==> src/rtl/mux_defs.vh <==
// Shared encodings for the mux control path: FSM state codes and mux select values.
`ifndef MUX_DEFS_VH
`define MUX_DEFS_VH

localparam logic [1:0] ST_IDLE  = 2'd0;
localparam logic [1:0] ST_GNT_A = 2'd1;
localparam logic [1:0] ST_GNT_B = 2'd2;

localparam logic SEL_A = 1'b0;
localparam logic SEL_B = 1'b1;

`endif

==> src/rtl/mux_sel_arbiter_pkg.sv <==
// Types for the 2:1 mux arbiter, built on the shared encodings in mux_defs.vh.
package mux_sel_arbiter_pkg;

    `include "mux_defs.vh"

    typedef enum logic [1:0] {
        IDLE  = ST_IDLE,
        GNT_A = ST_GNT_A,
        GNT_B = ST_GNT_B
    } state_t;

    // Which source wins the next simultaneous request from IDLE.
    typedef enum logic {
        PRIO_A = 1'b0,
        PRIO_B = 1'b1
    } prio_t;

endpackage

==> src/rtl/hold_counter.sv <==
// Saturating up-counter: load1 restarts at 1, inc counts up to SAT, neither clears to 0.
module hold_counter #(
    parameter int CNT_W = 3,
    parameter int SAT   = 4
) (
    input  logic             clk,
    input  logic             rst,
    input  logic             load1,
    input  logic             inc,
    output logic [CNT_W-1:0] count
);

    // NOTE: sequential state uses non-blocking assignments so every register
    // samples pre-edge values, independent of statement order.
    always_ff @(posedge clk or posedge rst) begin
        if (rst) begin
            count <= '0;
        end else if (load1) begin
            count <= CNT_W'(1);
        end else if (inc) begin
            if (count != CNT_W'(SAT)) begin
                count <= count + CNT_W'(1);
            end
        end else begin
            count <= '0;
        end
    end

endmodule

==> src/rtl/mux_sel_arbiter.sv <==
// Round-robin arbiter with bounded hold time driving sel/en of a 2:1 mux.
module mux_sel_arbiter
    import mux_sel_arbiter_pkg::*;
#(
    parameter int HOLD_CYCLES = 4,
    parameter int CNT_W       = 3
) (
    input  logic             clk,
    input  logic             rst,
    input  logic             req_a,
    input  logic             req_b,
    output logic             sel,
    output logic             en,
    output logic             gnt_a,
    output logic             gnt_b,
    output logic [CNT_W-1:0] hold_cnt
);

    state_t state;
    state_t next_state;
    prio_t  prio;
    logic   timeout;
    logic   new_grant;
    logic   cnt_inc;

    assign timeout = (hold_cnt == CNT_W'(HOLD_CYCLES));

    // NOTE: every always_comb output gets a default first so no path leaves
    // it unassigned, which would otherwise infer a latch.
    always_comb begin
        next_state = state;
        unique case (state)
            IDLE: begin
                if (req_a && req_b) begin
                    next_state = (prio == PRIO_A) ? GNT_A : GNT_B;
                end else if (req_a) begin
                    next_state = GNT_A;
                end else if (req_b) begin
                    next_state = GNT_B;
                end
            end
            GNT_A: begin
                if (!req_a) begin
                    next_state = req_b ? GNT_B : IDLE;
                end else if (req_b && timeout) begin
                    next_state = GNT_B;
                end
            end
            GNT_B: begin
                if (!req_b) begin
                    next_state = req_a ? GNT_A : IDLE;
                end else if (req_a && timeout) begin
                    next_state = GNT_A;
                end
            end
            default: next_state = IDLE;
        endcase
    end

    // A grant is new whenever the owner changes, including a direct A<->B switch.
    assign new_grant = (next_state != IDLE) && (next_state != state);
    assign cnt_inc   = (next_state != IDLE) && !new_grant;

    always_ff @(posedge clk or posedge rst) begin
        if (rst) begin
            state <= IDLE;
            prio  <= PRIO_A;
            sel   <= SEL_A;
            en    <= 1'b0;
            gnt_a <= 1'b0;
            gnt_b <= 1'b0;
        end else begin
            state <= next_state;
            gnt_a <= (next_state == GNT_A);
            gnt_b <= (next_state == GNT_B);
            en    <= (next_state == GNT_A) || (next_state == GNT_B);
            // sel only moves on a grant; IDLE keeps the mux steady.
            if (next_state == GNT_A) begin
                sel <= SEL_A;
            end else if (next_state == GNT_B) begin
                sel <= SEL_B;
            end
            if (new_grant) begin
                prio <= (next_state == GNT_A) ? PRIO_B : PRIO_A;
            end
        end
    end

    hold_counter #(
        .CNT_W (CNT_W),
        .SAT   (HOLD_CYCLES)
    ) u_hold_counter (
        .clk   (clk),
        .rst   (rst),
        .load1 (new_grant),
        .inc   (cnt_inc),
        .count (hold_cnt)
    );

endmodule
==> config.mk <==
export PLATFORM = asap7
export DESIGN_NAME = mux_sel_arbiter
export DESIGN_NICKNAME = d
export VERILOG_FILES = /design/src/rtl/mux_sel_arbiter_pkg.sv /design/src/rtl/hold_counter.sv /design/src/rtl/mux_sel_arbiter.sv
export VERILOG_INCLUDE_DIRS = /design/src /design/src/rtl
export SDC_FILE = /design/constraint.sdc
export NUM_CORES = 1
export LEC_CHECK = 0
export BUFFER_PORTS_ARGS = -buffer_cell BUFx4_ASAP7_75t_R
export CORE_AREA = 1 1 5.1 5.3
export CORNER = BC
export DETAILED_ROUTE_END_ITERATION = 8
export DIE_AREA = 0 0 6.1 6.3
export GPL_TIMING_DRIVEN = 0
export PLACE_DENSITY_LB_ADDON = 0.15
export RECOVER_POWER = 50
export SETUP_SLACK_MARGIN = 15.0
export SLEW_MARGIN = 10
export SYNTH_ARGS = -nofsm -noshare
export SYNTH_HDL_FRONTEND = slang
export SYNTH_SLANG_ARGS = --single-unit
==> constraint.sdc <==
# times in ps, capacitances in fF
create_clock -name clk -period 181 [get_ports clk]
set_clock_uncertainty 15 [all_clocks]
set_input_delay 9.05 -clock clk [delete_from_list [all_inputs] [get_ports clk]]
set_output_delay 9.05 -clock clk [all_outputs]
set_load 2 [all_outputs]
==> results.toml, run 1 <==
[clock_network]
cts_resized = 0
clk_pin_slew_ps = 11
h-tree-depth = 1
clk_latency_ps = 27
cts_buffer_depth = 2
clockRootBuffer = "BUFx2"
cts_tree = "built"
cts_buffers = 3
cts_sinks = 8

[global_routing]
grt_usage = 0.0496
grt.overflow.total = 0
grt_pass1_vias = 589
grt_pass1_wl_um = 236
grt_max_degree = 9

[synth]
synth_comb_area_leader = "compound AO/OA/AOI/OAI gates"
yosysTopAreaCell = "DFFASRHQNx1"
netlist_area_um2 = 7.31
yosysWarnings = 1
synth_cell_types = 23
synth.yosys.seq_area_share = 0.415
synthCells = 53
ys_ff_latch = 8
synth-compound-area-share = 0.224
synth_area_leaders = "DFFASRHQNx1 42%, OA21x2 7.0%, INVx1 4.2%"
syn_avg_cell_area_um2 = 0.138
yosys.area_share.adder = 0
synth_xor_area_frac = 0.0220
synthSimpleGateAreaFrac = 0.220
synth_top_area_frac = 0.415

[floorplan]
die_h_um = 6.30
dieArea_um2 = 38.4
ios = 11
core_um2 = 16.4
die_w_um = 6.10
row_count = 15
initial_core_util = 0.445

[sta]
tightest_slew_ps = 47.6
grt_setup_unrepaired = "true"
final_hold_viol_count = 0
slew_headroom = 0.851
setup_viol = 0
drv_slew = 0
setup_ws_ps = 9.52
period_share = 0.947
fin_crit_ps = 171
fmax_mhz = 5830

[routing]
via_count = 586
m2Wirelength_um = 48
wl_per_cell_um = 1.18
dr_wl_m4_um = 13
drtIter0Drc = 10
firstDrtPassIters = 2
drt_wl_total_um = 137
drc = 0
detail-route-antenna-nets = 0
m3WireLength_um = 66
detail_route.vias_per_cell = 5.05

[final_layout]
final_common_cell = "BUFx4"
drive_gt1_frac = 0.523
nNetsFinal = 92
fillers = 104
antenna_cells = 0
syn_to_final_growth_pct = 47.5
layout_common_cells = "10 x BUFx4, 9 x BUFx2, 8 x DFFASRHQNx1, 8 x TIEHIx1"
final_util = 0.657

[setup_path]
cp_max_fo = 6
required_ps = 179
crit_path_end_kind = "register"
crit_type = "reg2reg"
cp-start-kind = "register"
critPathArrivalTime_ps = 170

[power]
power.density_nw_per_um2 = 34000
power_leakage_uw = 0.00588
worst_ir_drop_vdd_v = 0.00757

[place]
dpl_worst_slack_ps = -1.15
port-buffer-count = 10
gp_congestion = 0.460
hpwl_um = 101

[run]
maxCapViolations = 0

[hold_path]
hold_class = "in2reg"

[run_status]
status = "complete, no violations"
per-layer routing:
metal / vias to the layer above / part of all wire / GRT usage
M4: 8 / 0.095 / 0.0229
M7: - / 0 / 0
M1: 233 / - / -
M6: 0 / 0 / 0
M2: 321 / 0.35 / 0.0956
M5: 0 / 0.058 / 0.0348
M3: 24 / 0.48 / 0.0919
metrics by stage:
step / power [uW] / hold WS, ps / instance area (um2) / TNS [ps] / std cells
floorplan: 243 / -8.68 / 7.61 / 0 / 60
global placement: 288 / 8.83 / 9.51 / -1.28 / 100
detailed placement: 289 / 8.94 / 9.51 / -2.12 / 100
CTS: 362 / 1.76 / 10.7 / 0 / 115
global route: 379 / 1.14 / 10.8 / 0 / 116
finish: 366 / 1.72 / 10.8 / 0 / 116
worst max-delay path: stages (launching register included):
cell and delay, ps:
DFFASRHQNx1 42, BUFx6f 17, INVx6 5, OA211x2 27, AOI211x1 20, AO221x2 28
power by group:
| part | internal, uW | switching [uW] | leakage, uW |
|---|---|---|---|
| clock network | 22.1 | 20.8 | 0.000130 |
| logic | 122 | 89.9 | 0.00483 |
| registers | 89.3 | 21.6 | 0.000919 |
path summary, 6_finish.rpt:
path | startpoint | endpoint | slack (ps) | depth (start not counted)
setup / recovery | gnt_b | u_hold_counter.count[0] | 10 | 5
max in group asynchronous | rst | u_hold_counter.count[2] | 136 | 4
hold / removal | req_b | en | 2 | 3
min in group asynchronous | rst | en | 5 | 4
hold reg to reg | prio | prio | 33 | 1
setup reg to reg | gnt_b | u_hold_counter.count[0] | 10 | 5
cell usage after synthesis:
| cell | n |
|---|---|
| INVx1 | 7 |
| NAND2x2 | 1 |
| OA211x2 | 1 |
| INVx2 | 2 |
| BUFx6f | 2 |
| NOR2x1 | 1 |
| OA21x2 | 5 |
| XOR2x2 | 1 |
| DFFASRHQNx1 | 8 |
| AOI211x1 | 1 |
| AND2x2 | 2 |
| OAI22x1 | 2 |
| OR2x2 | 2 |
| INVx6 | 1 |
| TIEHIx1 | 1 |
| OAI21x1 | 1 |
| OR2x4 | 1 |
| AND3x1 | 2 |
| AO221x2 | 1 |
| AND4x1 | 2 |
| AO21x1 | 3 |
| NAND2x1 | 3 |
| OR3x1 | 3 |
cell families after synthesis:
logic type,Yosys count
DFF,8
xor gates and xnor gates,1
other,1
buffers and inverters,12
and+or+nand+nor,17
AOI/OAI and AO/OA,14
area by class of cell:
| type | instances | area, um2 | area share |
|---|---|---|---|
| inverters | 10 | 0.539 | 0.0501 |
| clock buffers | 3 | 0.219 | 0.0203 |
| repair buffers | 23 | 2.07 | 0.192 |
| well taps | 30 | 0.875 | 0.0812 |
| tie cells | 8 | 0.350 | 0.0325 |
| multi-input cells | 32 | 3.40 | 0.315 |
| plain buffers | 2 | 0.292 | 0.0271 |
| flip-flops and latches | 8 | 3.03 | 0.281 |
state kept, by name, summed over array words and instances, names as in the netlist:
| name | flops |
|---|---|
| u_hold_counter.count | 3 |
| sel | 1 |
| gnt_a | 1 |
| en | 1 |
| gnt_b | 1 |
| prio | 1 |
timing repair:
action | in CTS | in global routing
setup buffers | 6 | 1
pin swaps | 5 | 4
endpoints found under the setup margin | 6 | 5
hold endpoints to repair | 12 | 0
hold buffers | 6 | 0
Note: power is estimated with default switching activity, not from simulation.
==> run 2, diff against run 1 <==
BUFFER_PORTS_ARGS = -buffer_cell BUFx2_ASAP7_75t_R   (was -buffer_cell BUFx4_ASAP7_75t_R)
==> run 2 against run 1 <==
Against the previous run:
- via count fell by 2.7%
- critical endpoint is now u_hold_counter.count[2]
- count of clock-buffer cells in the layout stayed put
- largest cell class unchanged
- non-clock buffer count shrank 3
- total power fell by 8.1%
- global-route usage shrank 0.18 points
- setup slack got worse by 0.60 ps
==> results.toml, run 2 (synthesis results as in run 1) <==
[routing]
m2Wirelength_um = 45
detail-route-antenna-nets = 0
via_count = 570
wl_per_cell_um = 1.13
drc = 0
dr_wl_m4_um = 13
drtIter0Drc = 10
m3WireLength_um = 61
firstDrtPassIters = 2
drt_wl_total_um = 128
detail_route.vias_per_cell = 5.04

[final_layout]
drive_gt1_frac = 0.506
largest_reg_flops = 3
nNetsFinal = 89
layout_common_cells = "19 x BUFx2, 8 x DFFASRHQNx1, 8 x TIEHIx1"
final_common_cell = "BUFx2"
syn_to_final_growth_pct = 39.9
antenna_cells = 0
regMostFlops = "u_hold_counter.count"
fillers = 107
multi_input_area_um2 = 3.40
seq_area_um2 = 3.03

[floorplan]
die_h_um = 6.30
ios = 11
core_um2 = 16.4
die_w_um = 6.10
initial_core_util = 0.445
dieArea_um2 = 38.4
row_count = 15

[place]
hpwl_um = 97.4
port-buffer-count = 10
gp_congestion = 0.459

[run]
maxCapViolations = 0

[clock_network]
h-tree-depth = 1
clk_pin_slew_ps = 11
cts_resized = 0
cts_tree = "built"
cts_sinks = 8
cts_buffer_depth = 2
clockRootBuffer = "BUFx2"
cts_buffers = 3
clk_latency_ps = 28

[sta]
slew_headroom = 0.879
fmax_mhz = 5810
grt_setup_unrepaired = "true"
fin_crit_ps = 172
setup_viol = 0
tightest_slew_ps = 38.7
setup_tns_ps = 0
period_share = 0.951
drv_slew = 0
final_hold_viol_count = 0
hold_slack_ps = 0.708

[run_status]
status = "complete, no violations"

[global_routing]
grt_max_degree = 9
grt_pass1_vias = 536
grt.overflow.total = 0
grt_usage = 0.0478
grt_pass1_wl_um = 222

[setup_path]
crit_path_end_kind = "register"
r2r_cells = 5
critPathArrivalTime_ps = 171
cp-start-kind = "register"
required_ps = 180
crit_type = "reg2reg"
cp_max_fo = 5

[hold_path]
hold_class = "in2reg"
whs_path_depth = 3

[power]
power.density_nw_per_um2 = 32900
worst_ir_drop_vdd_v = 0.00707
power_leakage_uw = 0.00531
## run 2: path summary, 6_finish.rpt
check / from / slack [ps] / end
worst max-delay path: u_hold_counter.count[1] / 9 / u_hold_counter.count[2]
worst min-delay path: req_b / 0.7 / en
worst max register to register: u_hold_counter.count[1] / 9 / u_hold_counter.count[2]
worst min register to register: prio / 32 / prio
max in group asynchronous: rst / 134 / u_hold_counter.count[2]
min in group asynchronous: rst / 3 / en
## run 2: metal layers
metal / vias to the layer above / GRT usage / share of wire
M6: 0 / 0 / 0
M3: 24 / 0.0862 / 0.48
M2: 312 / 0.0922 / 0.35
M5: 0 / 0.0359 / 0.063
M4: 7 / 0.0229 / 0.10
M7: - / 0 / 0
M1: 227 / - / -
## run 2: report_power, final
part / internal, uW / leakage (uW) / switching, uW / total, uW
Clock: 22.1 / 0.000130 / 21.1 / 43.2
Sequential: 89.3 / 0.000919 / 22.2 / 112
Combinational: 97.3 / 0.00426 / 84.5 / 182
## run 2: layout make-up
cell class | count | share of cell area
multi-input cells | 32 | 0.332
flip-flops and latches | 8 | 0.297
repair buffers | 20 | 0.148
well taps | 30 | 0.0856
inverters | 10 | 0.0528
tie cells | 8 | 0.0342
plain buffers | 2 | 0.0285
clock buffers | 3 | 0.0214
## run 2: critical path, cell delays in order (launching register included)
cell and delay (ps):
DFFASRHQNx1 49, NAND2x2 19, OR2x2 18, OR3x1 14, AND4x1 23, AND3x1 19
## run 2: timing repair
item	in CTS	in global routing
setup buffers	4	0
setup endpoints to repair	6	5
endpoints found under the hold margin	12	0
hold buffers	6	0
pin swaps	3	4
## run 2: metrics by stage
stage | setup WS [ps] | power, uW | utilization | area (um2) | std cells
finish | 8.93 | 337 | 0.623 | 10.2 | 113
global placement | -1.18 | 275 | 0.562 | 9.21 | 100
CTS | 9.04 | 338 | 0.623 | 10.2 | 113
floorplan | 8.26 | 243 | - | 7.61 | 60
detailed placement | -1.32 | 276 | 0.562 | 9.21 | 100
global route | 4.64 | 349 | 0.623 | 10.2 | 113
